$ cat config.mk
export PLATFORM = ihp-sg13g2
export DESIGN_NAME = riscv_fetch_unit
export DESIGN_NICKNAME = d
export VERILOG_FILES = /design/src/rtl/riscv_fetch_unit.sv
export SDC_FILE = /design/constraint.sdc
export NUM_CORES = 1
export LEC_CHECK = 0
export BUFFER_PORTS_ARGS = -buffer_cell sg13g2_buf_2
export CORE_AREA = 35 35 242 245
export DETAILED_ROUTE_END_ITERATION = 16
export DIE_AREA = 0 0 277 280
export PLACE_DENSITY = 0.94
export SYNTH_ARGS = -nofsm -noshare
export SYNTH_HDL_FRONTEND = slang
export SYNTH_SLANG_ARGS = --single-unit
export TNS_END_PERCENT = 20
$ cat constraint.sdc
create_clock -name clk -period 2.4 [get_ports clk]
set_clock_uncertainty 0.1 [all_clocks]
set_input_delay 0.72 -clock clk [delete_from_list [all_inputs] [get_ports clk]]
set_output_delay 0.72 -clock clk [all_outputs]
set_load 0.01 [all_outputs]
$ cat src/rtl/riscv_fetch_unit.sv
// Instruction fetch unit: credit-limited request issue, in-order response queue and redirect flush.
// Define RISCV_FETCH_PERF_EN to build the delivered/redirect performance counters.
module riscv_fetch_unit #(
  parameter int unsigned     XLEN     = 32,
  parameter int unsigned     DEPTH    = 4,
  parameter logic [XLEN-1:0] RESET_PC = '0
) (
  input  logic            clk,
  input  logic            rst_n,
  output logic            imem_req_valid,
  input  logic            imem_req_ready,
  output logic [XLEN-1:0] imem_req_addr,
  input  logic            imem_rsp_valid,
  input  logic [31:0]     imem_rsp_data,
  input  logic            redirect_valid,
  input  logic [XLEN-1:0] redirect_pc,
  output logic            inst_valid,
  input  logic            inst_ready,
  output logic [31:0]     inst_data,
  output logic [XLEN-1:0] inst_pc,
  output logic [31:0]     perf_fetched,
  output logic [31:0]     perf_redirects
);

  localparam int unsigned PtrW = $clog2(DEPTH);
  localparam int unsigned CntW = $clog2(DEPTH + 1);
  localparam logic [CntW:0] DepthLim = (CntW + 1)'(DEPTH);

  typedef enum logic [0:0] {StFetch, StFlush} state_e;

  state_e            state_q;
  logic [XLEN-1:0]   fetch_pc_q;
  logic [CntW-1:0]   outstanding_q, outstanding_d;
  logic [CntW-1:0]   count_q, count_d;
  logic [PtrW-1:0]   head_q, tail_q;
  logic [31:0]       data_mem [DEPTH];
  logic [XLEN-1:0]   pc_mem   [DEPTH];

  logic              req_hs, rsp_acc, push, pop;
  logic [CntW:0]     occ_sum;
  logic [XLEN-1:0]   rsp_pc, redirect_target;
  logic              unused_redirect_lsb;

  assign unused_redirect_lsb = ^redirect_pc[1:0];
  assign redirect_target     = {redirect_pc[XLEN-1:2], 2'b00};

  assign occ_sum        = {1'b0, count_q} + {1'b0, outstanding_q};
  assign imem_req_valid = (state_q == StFetch) && (occ_sum < DepthLim);
  assign imem_req_addr  = fetch_pc_q;

  assign req_hs  = imem_req_valid && imem_req_ready;
  assign rsp_acc = imem_rsp_valid && (outstanding_q != '0);
  assign push    = rsp_acc && (state_q == StFetch) && !redirect_valid;
  assign pop     = inst_valid && inst_ready;

  // In FETCH every in-flight request is contiguous and ends just below fetch_pc, so the
  // oldest one's address is recovered arithmetically instead of storing it.
  assign rsp_pc = fetch_pc_q - (XLEN'(outstanding_q) << 2);

  assign inst_valid = (count_q != '0);
  assign inst_data  = data_mem[head_q];
  assign inst_pc    = pc_mem[head_q];

  always_comb begin
    outstanding_d = outstanding_q;
    case ({req_hs, rsp_acc})
      2'b10:   outstanding_d = outstanding_q + CntW'(1);
      2'b01:   outstanding_d = outstanding_q - CntW'(1);
      default: outstanding_d = outstanding_q;
    endcase
  end

  always_comb begin
    count_d = count_q;
    case ({push, pop})
      2'b10:   count_d = count_q + CntW'(1);
      2'b01:   count_d = count_q - CntW'(1);
      default: count_d = count_q;
    endcase
  end

  always_ff @(posedge clk) begin
    if (!rst_n) begin
      state_q       <= StFetch;
      fetch_pc_q    <= RESET_PC;
      outstanding_q <= '0;
      count_q       <= '0;
      head_q        <= '0;
      tail_q        <= '0;
    end else begin
      outstanding_q <= outstanding_d;
      if (redirect_valid) begin
        // Requests accepted this cycle stay outstanding and are drained in FLUSH.
        fetch_pc_q <= redirect_target;
        count_q    <= '0;
        head_q     <= '0;
        tail_q     <= '0;
        state_q    <= (outstanding_d != '0) ? StFlush : StFetch;
      end else begin
        if (req_hs) fetch_pc_q <= fetch_pc_q + XLEN'(4);
        if (push)   tail_q     <= tail_q + PtrW'(1);
        if (pop)    head_q     <= head_q + PtrW'(1);
        count_q <= count_d;
        if ((state_q == StFlush) && (outstanding_d == '0)) state_q <= StFetch;
      end
    end
  end

  always_ff @(posedge clk) begin
    if (push) begin
      data_mem[tail_q] <= imem_rsp_data;
      pc_mem[tail_q]   <= rsp_pc;
    end
  end

`ifdef RISCV_FETCH_PERF_EN
  logic [31:0] perf_fetched_q, perf_redirects_q;

  always_ff @(posedge clk) begin
    if (!rst_n) begin
      perf_fetched_q   <= '0;
      perf_redirects_q <= '0;
    end else begin
      if (pop)            perf_fetched_q   <= perf_fetched_q + 32'd1;
      if (redirect_valid) perf_redirects_q <= perf_redirects_q + 32'd1;
    end
  end

  assign perf_fetched   = perf_fetched_q;
  assign perf_redirects = perf_redirects_q;
`else
  assign perf_fetched   = '0;
  assign perf_redirects = '0;
`endif

endmodule

$ cat ihp-sg13g2_excerpts/config.mk
# From ihp-sg13g2/config.mk (excerpt)
# A value set with ?= is a default, which the design's own settings replace.
export DONT_USE_CELLS += \
sg13g2_lgcp_1 \
sg13g2_sighold \
sg13g2_slgcp_1 \
sg13g2_dfrbp_2
export CORE_MARGIN ?= 17.5
export PLACE_DENSITY ?= 0.65
export MIN_ROUTING_LAYER    ?= Metal2
export MAX_ROUTING_LAYER    ?= Metal5
$ cat ihp-sg13g2_excerpts/tech.lef
# From ihp-sg13g2/lef/sg13g2_tech.lef (excerpt)
LAYER Metal2
  TYPE ROUTING ;
  DIRECTION VERTICAL ;
  PITCH 0.48 ;
  WIDTH 0.20 ;
END Metal2
LAYER Metal3
  TYPE ROUTING ;
  DIRECTION HORIZONTAL ;
  PITCH 0.42 ;
  WIDTH 0.20 ;
END Metal3
LAYER Metal4
  TYPE ROUTING ;
  DIRECTION VERTICAL ;
  PITCH 0.48 ;
  WIDTH 0.20 ;
END Metal4
LAYER Metal5
  TYPE ROUTING ;
  DIRECTION HORIZONTAL ;
  PITCH 0.42 ;
  WIDTH 0.20 ;
END Metal5
# From ihp-sg13g2/lef/sg13g2_stdcell.lef (excerpt)
SITE CoreSite
  CLASS CORE ;
  SIZE 0.48 BY 3.78 ;
END CoreSite
$ cat ihp-sg13g2_excerpts/setRC.tcl
# From ihp-sg13g2/setRC.tcl (excerpt)
# kohm/um and pF/um, for estimates until the routed wires are extracted.
set_layer_rc -layer Metal2 -resistance 2.53519E-03 -capacitance 1.69121E-04
set_layer_rc -layer Metal3 -resistance 1.54329E-03 -capacitance 1.82832E-04
set_layer_rc -layer Metal4 -resistance 6.31424E-04 -capacitance 1.66454E-04
set_layer_rc -layer Metal5 -resistance 6.84051E-04 -capacitance 8.57431E-05
set_wire_rc -signal -resistance 2.07259E-03 -capacitance 1.73072E-04
set_wire_rc -clock -resistance 2.48603E-03 -capacitance 1.44812E-04
$ cat ihp-sg13g2_excerpts/cells.lib
/* Excerpt of the cell library that the flow read, with its values unchanged. It holds, for a
   selection of cell families, the type with the most instances after synthesis of run 1. It also
   covers part of the worst setup path after synthesis of run 1. Delay tables are given for some
   arcs of that path, cut to the rows and columns near its slews and loads. Where several tables fit
   an arc's edges, the slowest sets its delay; tables that set no delay on this path are left out.
   The other tables are samples, cut to their first index points. Everything else is left out. */
/* ihp-sg13g2/lib/sg13g2_stdcell_typ_1p20V_25C.lib */
library (sg13g2_stdcell_typ_1p20V_25C) {
  delay_model : table_lookup;
  capacitive_load_unit (1,pf);
  leakage_power_unit : "1pW";
  time_unit : "1ns";
  voltage_unit : "1V";
  nom_temperature : 25;
  nom_voltage : 1.2;
  operating_conditions (sg13g2_stdcell_typ_1p20V_25C) {
    process : 1;
    temperature : 25;
    voltage : 1.2;
  }
  lu_table_template (TIMING_DELAY_7x7ds1) {
    variable_1 : input_net_transition;
    variable_2 : total_output_net_capacitance;
  }
  power_lut_template (passive_POWER_7x1ds1) {
    variable_1 : input_transition_time;
  }
  cell (sg13g2_a21oi_1) {
    area : 9.072;
    cell_leakage_power : 114.477;
    pin (Y) {
      direction : "output";
      function : "!((A1*A2)+B1)";
    }
    pin (A1) {
      direction : "input";
      capacitance : 0.00301392;
    }
    pin (A2) {
      direction : "input";
      capacitance : 0.00304949;
    }
    pin (B1) {
      direction : "input";
      capacitance : 0.00287829;
    }
  }
  cell (sg13g2_and3_1) {
    area : 12.7008;
    pin (X) {
      direction : "output";
      function : "(A*B*C)";
      timing () {
        related_pin : "A";
        timing_sense : positive_unate;
        timing_type : combinational;
        cell_rise (TIMING_DELAY_7x7ds1) {
          index_1 ("0.0966, 0.174");
          index_2 ("0.001, 0.0234, 0.039");
          values ( \
            "0.1217, 0.197818, 0.242069", \
            "0.144849, 0.222502, 0.266775" \
          );
        }
      }
    }
    pin (A) {
      direction : "input";
      capacitance : 0.00253572;
    }
    pin (B) {
      direction : "input";
      capacitance : 0.00251441;
    }
    pin (C) {
      direction : "input";
      capacitance : 0.00252248;
    }
  }
  cell (sg13g2_buf_1) {
    area : 7.2576;
    cell_leakage_power : 110.317;
    pin (X) {
      direction : "output";
      function : "A";
    }
    pin (A) {
      direction : "input";
      capacitance : 0.00226339;
    }
  }
  cell (sg13g2_buf_2) {
    area : 9.072;
    pin (X) {
      direction : "output";
      function : "A";
      timing () {
        related_pin : "A";
        timing_sense : positive_unate;
        timing_type : combinational;
        cell_rise (TIMING_DELAY_7x7ds1) {
          index_1 ("0.0186, 0.0966");
          index_2 ("0.001, 0.0468, 0.078");
          values ( \
            "0.0560683, 0.126202, 0.169967", \
            "0.0935084, 0.164723, 0.20844" \
          );
        }
      }
    }
    pin (A) {
      direction : "input";
      capacitance : 0.00261926;
    }
  }
  cell (sg13g2_dfrbpq_1) {
    area : 48.9888;
    cell_leakage_power : 510.516;
    pin (Q) {
      direction : "output";
      function : "IQ";
    }
    pin (CLK) {
      direction : "input";
      capacitance : 0.00276968;
      internal_power () {
        rise_power (passive_POWER_7x1ds1) {
          index_1 ("0.0186, 0.0966, 0.174");
          values ( \
            "0.0110468, 0.0106605, 0.0106869" \
          );
        }
      }
    }
    pin (D) {
      direction : "input";
      capacitance : 0.00141962;
    }
    pin (RESET_B) {
      direction : "input";
      capacitance : 0.00508666;
    }
    ff (IQ,IQN) {
      clear : "RESET_B'";
      clocked_on : "CLK";
      next_state : "D";
    }
  }
  cell (sg13g2_mux2_1) {
    area : 18.144;
    cell_leakage_power : 246.339;
    pin (X) {
      direction : "output";
      function : "(!S*A0)+(S*A1)";
      timing () {
        related_pin : "S";
        timing_sense : negative_unate;
        timing_type : combinational;
        when : "(A0 * !A1)";
        cell_fall (TIMING_DELAY_7x7ds1) {
          index_1 ("0.0966, 0.174");
          index_2 ("0.001, 0.0234, 0.039");
          values ( \
            "0.171992, 0.237997, 0.274246", \
            "0.193266, 0.259153, 0.295551" \
          );
        }
      }
    }
    pin (A0) {
      direction : "input";
      capacitance : 0.00278055;
    }
    pin (A1) {
      direction : "input";
      capacitance : 0.00288461;
    }
    pin (S) {
      direction : "input";
      capacitance : 0.00505031;
    }
  }
  cell (sg13g2_nand2_1) {
    area : 7.2576;
    pin (Y) {
      direction : "output";
      function : "!(A*B)";
      timing () {
        related_pin : "B";
        timing_sense : negative_unate;
        timing_type : combinational;
        cell_fall (TIMING_DELAY_7x7ds1) {
          index_1 ("0.0186, 0.0966");
          index_2 ("0.001, 0.0234");
          values ( \
            "0.0350609, 0.128175", \
            "0.0596944, 0.16506" \
          );
        }
      }
    }
    pin (A) {
      direction : "input";
      capacitance : 0.00288593;
    }
    pin (B) {
      direction : "input";
      capacitance : 0.00297812;
    }
  }
  cell (sg13g2_nor2_1) {
    area : 7.2576;
    pin (Y) {
      direction : "output";
      function : "!(A+B)";
      timing () {
        related_pin : "B";
        timing_sense : negative_unate;
        timing_type : combinational;
        cell_rise (TIMING_DELAY_7x7ds1) {
          index_1 ("0.0186, 0.0966");
          index_2 ("0.001, 0.0234");
          values ( \
            "0.0354437, 0.167884", \
            "0.0583183, 0.203188" \
          );
        }
      }
    }
    pin (A) {
      direction : "input";
      capacitance : 0.00304068;
    }
    pin (B) {
      direction : "input";
      capacitance : 0.00291906;
    }
  }
  cell (sg13g2_o21ai_1) {
    area : 9.072;
    cell_leakage_power : 126.64;
    pin (Y) {
      direction : "output";
      function : "!((A1+A2)*B1)";
    }
    pin (A1) {
      direction : "input";
      capacitance : 0.00337155;
    }
    pin (A2) {
      direction : "input";
      capacitance : 0.0033406;
    }
    pin (B1) {
      direction : "input";
      capacitance : 0.00320963;
    }
  }
}
Yosys cells after proc, flatten, opt, wreduce, memory -nomap -nowiden --
Memory sizes are Yosys's and may differ from the RTL's. A register that Yosys moved wholly into a read port is not among the register bits. Cells that the tools add are included.
Cells by class: bitwise gates (word level) 2, shift operators 0, reduce and logical (&&, ||, !) cells 16, add/subtract/negate cells 9, eq/ne operators 4, $lt $le $gt $ge 1, multiply operators 0, muxes and demuxes 13, divide/modulo/power cells 0
Operators by type and width (number):
- $mux 32 | 2
- $add 32x3->32 const B | 1
- $sub 32x5->32 | 1
- $pmux 3 s2 | 2
- $reduce_bool 3->1 | 3
- $mux 2 | 4
- $logic_and 1x1->1 | 7
- $add 3x1->3 const B | 2
- $reduce_bool 2->1 | 3
- $sub 3x1->3 const B | 2
- $mux 1 | 5
- $add 2x1->2 const B | 2
- $add 3x3->4 | 1
- $eq 2x1->1 const B | 2
- $eq 2x2->1 const B | 2
- $lt 4x3->1 const B | 1
- $logic_not 3->1 | 1
- $not 1->1 | 2
- $reduce_or 2->1 | 1
- $logic_not 1->1 | 1
Word-level totals: memories kept 2, memory bits (read-only) 0, output and inout port bits 162, bits in registers 43, RAM bits 256, logic and storage cells 54, bits in latches 0
Memories:
- data_mem | depth 4, bits a word 32, read ports 1, clocked after memory_dff 1, wr ports 1, RTL line 36 | logic [31:0] data_mem [DEPTH];
- pc_mem | depth 4, bits a word 32, read ports 1, clocked after memory_dff 1, wr ports 1, RTL line 37 | logic [XLEN-1:0] pc_mem [DEPTH];

Logic depth before layout (Yosys ltp) --
Gate-level depths: netlist of run 1.
depth after elaboration 10, mapped depth 10, mapped depth without buffers 6

Least setup slack after synthesis of run 1 --
OpenSTA, ideal clock, no wires.
kind input to register, from input port imem_rsp_valid, to memory pc_mem[1][10], setup slack 0.517 ns, setup time 0.122 ns, arrival time 1.661 ns, data required time 2.178 ns, stages 8, cell sequence buf_1 > and3_1 > buf_2 > nand2_1 > nor2_1 > buf_2 > buf_2 > mux2_1
On the way: longest elaborated chain between the ends 5
RTL lines:
- start: declaration | RTL line 13 | input logic imem_rsp_valid,
- $logic_and 1x1->1 | RTL line 52 | assign rsp_acc = imem_rsp_valid && (outstanding_q != '0);
- $logic_and 1x1->1 (2 in a row) | RTL line 53 | assign push = rsp_acc && (state_q == StFetch) && !redirect_valid;
- $mux 1 | RTL line 110 | if (push) begin
- $mux 1 (not written as such) | RTL line 112 | pc_mem[tail_q] <= rsp_pc;
- end: declaration | RTL line 37
Every way passes these cells.

Cells and area after synthesis of run 1, for the excerpt's cell types --
Instances and area:
- dfrbpq_1 | number 291, total area 14255.7 um^2
- mux2_1 | number 168, total area 3048.2 um^2
- buf_1 | number 113, total area 820.1 um^2
- a21oi_1 | number 79, total area 716.7 um^2
- o21ai_1 | number 78, total area 707.6 um^2
- nor2_1 | number 62, total area 450.0 um^2
- nand2_1 | number 54, total area 391.9 um^2
- buf_2 | number 39, total area 353.8 um^2
- and3_1 | number 5, total area 63.5 um^2
- types not in the excerpt (27) | number 260, total area 4898.8 um^2
- total | number 1149, total area 25706.4 um^2

Cell delays on the worst setup path before layout of run 1 --
OpenSTA, ideal clock, no wires.
Start of the path: kind input to register, input arrival 0.7200 ns
Arcs:
- buf_1 | arc A to X, transitions rise to rise, input slew 0.0000 ns, fanout 8, load capacitance 0.0234 pF, arc delay 0.1071 ns
- and3_1 | arc A to X, transitions rise to rise, input slew 0.1034 ns, fanout 1, load capacitance 0.0027 pF, arc delay 0.1294 ns
- buf_2 | arc A to X, transitions rise to rise, input slew 0.0327 ns, fanout 8, load capacitance 0.0292 pF, arc delay 0.1062 ns
- nand2_1 | arc B to Y, transitions rise to fall, input slew 0.0702 ns, fanout 2, load capacitance 0.0079 pF, arc delay 0.0825 ns
- nor2_1 | arc B to Y, transitions fall to rise, input slew 0.0659 ns, fanout 1, load capacitance 0.0027 pF, arc delay 0.0597 ns
- buf_2 | arc A to X, transitions rise to rise, input slew 0.0502 ns, fanout 10, load capacitance 0.0315 pF, arc delay 0.1182 ns
- buf_2 | arc A to X, transitions rise to rise, input slew 0.0749 ns, fanout 10, load capacitance 0.0510 pF, arc delay 0.1598 ns
- mux2_1 | arc S to X, transitions rise to fall, input slew 0.1128 ns, fanout 1, load capacitance 0.0014 pF, arc delay 0.1777 ns
At the end point: arrival time 1.6608 ns, data required time 2.1776 ns, setup slack 0.5169 ns

==> results.yml, run 1 <==
hold_path:
  hold_path_class: "reg2reg"
yosys:
  netlist_area_mm2: 0.0257
  synth_top_flop_cell: "dfrbpq_1"
  syn_avg_cell_area_um2: 22.4
  synth.distinct_cells: 36
  synthesis.instances: 1149
  ys_seq_area_share_pct: 55.5
  yosysWarnings: 1
  synth-seq-cells: 291
routing:
  vias: 9714
  drc_errors: 0
  wl_per_cell_um: 32.5
  via_per_inst: 5.83
  drt_wl_total_um: 54200
  initialDrtViolationCount: 513
  wl_metal3_um: 22200
  antenna_left: 0
  metal2_length_um: 30600
  dr.pass1.iters: 4
  wl_metal4_um: 1330
floorplanning:
  start_util_pct: 60.9
  die_area_mm2: 0.0776
  rows: 54
  die_w_um: 277
  chipHeight_um: 280
  coreArea_mm2: 0.0422
  ios: 232
  n_tap_cell: 0
clocking:
  cts_hold_buf: 0
  clockBufferDepth: 3
  cts_max_level: 3
  path_clk_slew_ns: 0.03
  clkSinkCount: 291
  cts_tree: "built"
  cts_root_buf: "buf_8"
  post_cts_resized: 0
  cts_post_setup_buffers_inserted: 0
  clkLatencyLatePin_ns: 0.31
  cts_buffers: 46
timing:
  setup_violations: 0
  worst_pin_slew_ns: 0.543
  fin_crit_ns: 2.19
  final.period_utilization_pct: 91.3
  max_slew_margin_pct: 78.4
  rsz0062_at_grt: "no"
  finalHoldViolations: 0
  setup_tns_ns: 0
  fanout_violations: 0
  clock.fmax_mhz: 456
  timing.final.max_slew_violations: 0
  hold-worst-slack_ns: 0.185
critical_path:
  crit_type: "reg2out"
  r2r_end: "pc_mem[1][30]"
  crit_end: "inst_data[30]"
  timing.rr.start: "imem_req_addr[5]"
  cp.arrival_ns: 1.37
  cp.required_ns: 1.58
  crit_path_start_kind: "flip-flop"
  reg2reg_depth: 7
  rrSetupSlack_ns: 0.34
  cp-end-kind: "output pin"
  crit_path_max_fanout: 7
finish:
  fin_area_mm2: 0.0314
  drive_above_1_share_pct: 15.7
  nNetsFinal: 1733
  diodes: 0
  fillers: 1600
  fin_cells: 1665
  fin_util_pct: 74.3
  seq_area_mm2: 0.0143
  areaGrowthSynthToFinish_pct: 22.1
  multiInputGateArea_mm2: 0.00992
global_route:
  grt_pass1_vias: 10254
  overflow: 0
  grt_max_degree: 9
  grt_usage_pct: 8.90
  antenna_found_initial: 0
  grt_pass1_wl_um: 79700
placed_design:
  place_hpwl_um: 42500
  post_dp_cell_area_mm2: 0.0293
  dpl.cell_count: 1615
  port_buffers: 161
  place.gp.congestion: 0.549
status:
  status: "finished, final reports clean"
power:
  powerDensity_mw_per_mm2: 421
  vdd_drop_max_mv: 4.52
  power.leakage_nw: 919
job:
  drv_cap: 0
-- logic make-up (layout without fill, tap and decap cells) --
group           after synthesis  count (layout)  share of synthesized area (%)
simple gates                221             221                           8.16
xor+xnor                     65              65                           3.67
mux                         230             230                           21.0
flops                       291             291                           55.5
buf+inv                     180             339                           5.91
compound gates              160             160                           5.70
other cells                   2             359                         0.0565
-- power by group --
| group | switching (mW) | internal (mW) |
|---|---|---|
| Clock | 1.44 | 2.75 |
| Combinational | 0.765 | 0.823 |
| Sequential | 0.213 | 7.24 |
-- synthesized netlist by cell type (5+ instances only) --
cell type	n	area share [%]
nand4_1	5	0.21
buf_4	9	0.51
or4_1	6	0.34
nor4_1	5	0.21
and3_1	5	0.25
o21ai_1	78	2.8
nor2_1	62	1.8
inv_1	14	0.30
a21oi_1	79	2.8
xor2_1	13	0.73
or2_1	7	0.25
dfrbpq_1	291	55
nand2_1	54	1.5
xnor2_1	52	2.9
mux2_1	168	12
buf_1	113	3.2
nand3b_1	8	0.40
nor4_2	9	0.76
nor3_1	15	0.53
mux4_1	62	9.2
buf_2	39	1.4
nor2b_1	10	0.35
nand2b_1	7	0.25
nand3_1	10	0.35
nor3_2	8	0.51
-- flip-flops by register name (all words and copies together) (netlist names), named ones only --
| signal | cells |
|---|---|
| count_q | 3 |
| state_q | 1 |
| outstanding_q | 3 |
| tail_q | 2 |
| head_q | 2 |
| imem_req_addr | 30 |
| pc_mem | 120 |
| data_mem | 128 |
-- final cells by class --
class | count | area share [%]
Tie cell | 359 | 8.30
Timing Repair Buffer | 275 | 7.82
Inverter | 14 | 0.243
Sequential cell | 291 | 45.4
Multi-Input combinational cell | 676 | 31.6
Clock buffer | 50 | 6.60
-- layer usage --
layer	track usage (%)	part of all wire (%)
Metal3	13.1	41
Metal4	0.183	2.5
Metal5	0	0.11
Metal2	23.4	56
-- placed cells by master, fill, tap and decap left out, types with 54 or more instances in the layout --
cell	netlist	layout
a21oi_1	79	79
nand2_1	54	54
nor2_1	62	62
dfrbpq_1	291	290
o21ai_1	78	78
tiehi	1	291
buf_2	39	179
mux2_1	168	168
buf_1	113	84
mux4_1	62	62
tielo	1	68
-- through the flow --
step	setup slack [ns]	power (mW)
floorplan	0.517	8.40
global placement	0.241	8.99
detailed placement	0.168	9.07
CTS	0.0648	13.2
global route	0.131	13.6
finish	0.209	13.2
-- critical path: stages (launching register included) --
cell	delay (ns)
dfrbpq_2	0.27
buf_2	0.20
buf_2	0.20
mux4_1	0.29
buf_2	0.10
-- worst min-delay path by stage --
stage / from / endpoint / slack [ns] / cells after the start
after floorplan: pc_mem[2][12] / pc_mem[2][12] / 0.16 / 2
after global placement: pc_mem[3][27] / pc_mem[3][27] / 0.17 / 2
after detailed placement: pc_mem[2][12] / pc_mem[2][12] / 0.18 / 2
after CTS: pc_mem[2][26] / pc_mem[2][26] / 0.19 / 2
after global routing: pc_mem[2][26] / pc_mem[2][26] / 0.20 / 2
final: pc_mem[3][13] / pc_mem[3][13] / 0.18 / 2
Power figures use the tool's default switching activity.
==> run 2: changes to the inputs <==
- CORE_AREA: 35 35 242 245 -> 35 35 357 360
- DIE_AREA: 0 0 277 280 -> 0 0 392 395
- PLACE_DENSITY: 0.94 -> 0.49
==> results.yml, run 2 (synthesized netlist as in run 1, its figures left out) <==
clocking:
  clockBufferDepth: 3
  cts_post_setup_buffers_inserted: 0
  cts_max_level: 3
  post_cts_resized: 0
  cts_root_buf: "buf_16"
  clkSinkCount: 291
  cts_buffers: 46
  cts_hold_buf: 0
  cts_tree: "built"
  clkLatencyLatePin_ns: 0.28
  path_clk_slew_ns: 0.02
routing:
  dr.pass1.iters: 4
  antenna_left: 0
  wl_per_cell_um: 33.9
  drc_errors: 0
  initialDrtViolationCount: 249
  drt_wl_total_um: 56700
  vias: 9142
  via_per_inst: 5.47
finish:
  final_cell_mix: "dfrbpq_1 (291), tiehi (291), buf_2 (188), mux2_1 (168), a21oi_1 (79)"
  nNetsFinal: 1740
  areaGrowthSynthToFinish_pct: 23.5
  largest_reg_flops: 128
  diodes: 0
  fin_cells: 1672
  regMostFlops: "data_mem"
  drive_above_1_share_pct: 16.6
  fin_area_mm2: 0.0317
timing:
  fin_crit_ns: 2.20
  clock.fmax_mhz: 454
  final.period_utilization_pct: 91.8
  rsz0062_at_grt: "no"
  worst_pin_slew_ns: 0.464
  setup_tns_ns: 0
  timing.final.max_slew_violations: 0
  fanout_violations: 0
  finalHoldViolations: 0
  setup_violations: 0
  max_slew_margin_pct: 81.5
  hold-worst-slack_ns: 0.179
placed_design:
  post_dp_cell_area_mm2: 0.0295
  place.gp.congestion: 0.544
  port_buffers: 161
  place_hpwl_um: 44800
  dpl.cell_count: 1622
power:
  power_frac_seq_pct: 54.6
  vdd_drop_max_mv: 4.77
  finalPower_mw: 13.6
  p_comb_share_pct: 11.7
  p_int_mw: 11.1
  switching_share_pct: 18.4
  p_sw_mw: 2.50
  powerDensity_mw_per_mm2: 428
  pwr-share-clk_pct: 33.7
  power.leakage_nw: 4650
critical_path:
  crit_path_start_kind: "flip-flop"
  crit_path_max_fanout: 7
  crit_slowest_cell: "mux4_1"
  crit_buf_inv: 3
  r2r_end: "pc_mem[2][25]"
  crit_type: "reg2out"
  cp_top_family: "buffers and inverters"
  slowest_delay_ns: 0.33
  cp.required_ns: 1.58
  path_depth: 4
  cp-end-kind: "output pin"
  reg2reg_depth: 8
  timing.rr.start: "outstanding_q[0]"
  cp.arrival_ns: 1.38
  cp_cell_sequence: "buf_4, buf_1, mux4_1, buf_2"
  rrSetupSlack_ns: 0.52
global_route:
  grt_pass1_vias: 10473
  grt_max_degree: 9
  grt_usage_pct: 4.76
  overflow: 0
  grt_pass1_wl_um: 82600
  antenna_found_initial: 0
floorplanning:
  ios: 232
  coreArea_mm2: 0.103
  start_util_pct: 24.9
  chipHeight_um: 395
  die_area_mm2: 0.155
  die_w_um: 392
  n_tap_cell: 0
  rows: 85
hold_path:
  holdPathEnd: "pc_mem[3][2]"
  worstHoldStart: "pc_mem[3][2]"
  holdPathStages: 2
  hold_path_class: "reg2reg"
status:
  status: "finished, final reports clean"
job:
  drv_cap: 0
run 2: power by group through the flow:
stage | sequential [mW] | combinational, mW | clock [mW]
floorplan | 7.41 | 0.986 | 0
CTS | 7.43 | 1.66 | 4.70
detailed placement | 7.48 | 1.65 | 0
finish | 7.43 | 1.59 | 4.59
global placement | 7.47 | 1.64 | 0
global route | 7.46 | 1.80 | 4.89
run 2: worst max-delay path by stage:
stage	slack, ns	end	from
final	0.20	inst_data[31]	flip-flop
after global routing	0.04	inst_data[22]	flip-flop
after CTS	0.11	inst_data[29]	flip-flop
after detailed placement	0.15	pc_mem[3][30]	redirect_valid
after global placement	0.16	pc_mem[3][30]	redirect_valid
after floorplan	0.52	pc_mem[1][10]	imem_rsp_valid
run 2: per-layer routing:
layer	track usage [%]	part of all wire, %	wire, µm	vias to the layer above
Metal5	0	0	0	-
Metal4	0	0.14	77	0
Metal3	9.05	52	29600	29
Metal2	10.0	48	27000	4127
Metal1	-	-	-	4986
run 2: layout make-up:
cell class | count | area, µm²
flip-flops and latches | 291 | 14300
clock buffers | 50 | 2270
inverters | 14 | 76.2
repair buffers | 282 | 2620
multi-input cells | 676 | 9920
tie cells | 359 | 2610
fillers | 6687 | 71600
run 2: stage by stage:
stage	util (%)	setup WS [ns]
final	30.7	0.196
after global placement	28.5	0.160
after global routing	30.7	0.0433
after detailed placement	28.5	0.151
after CTS	30.7	0.108
after floorplan	-	0.517
run 2: worst min-delay path, stage by stage, from the launching register on:
cell and delay (ns):
dfrbpq_1 0.17, nand2_1 0.03, o21ai_1 0.04
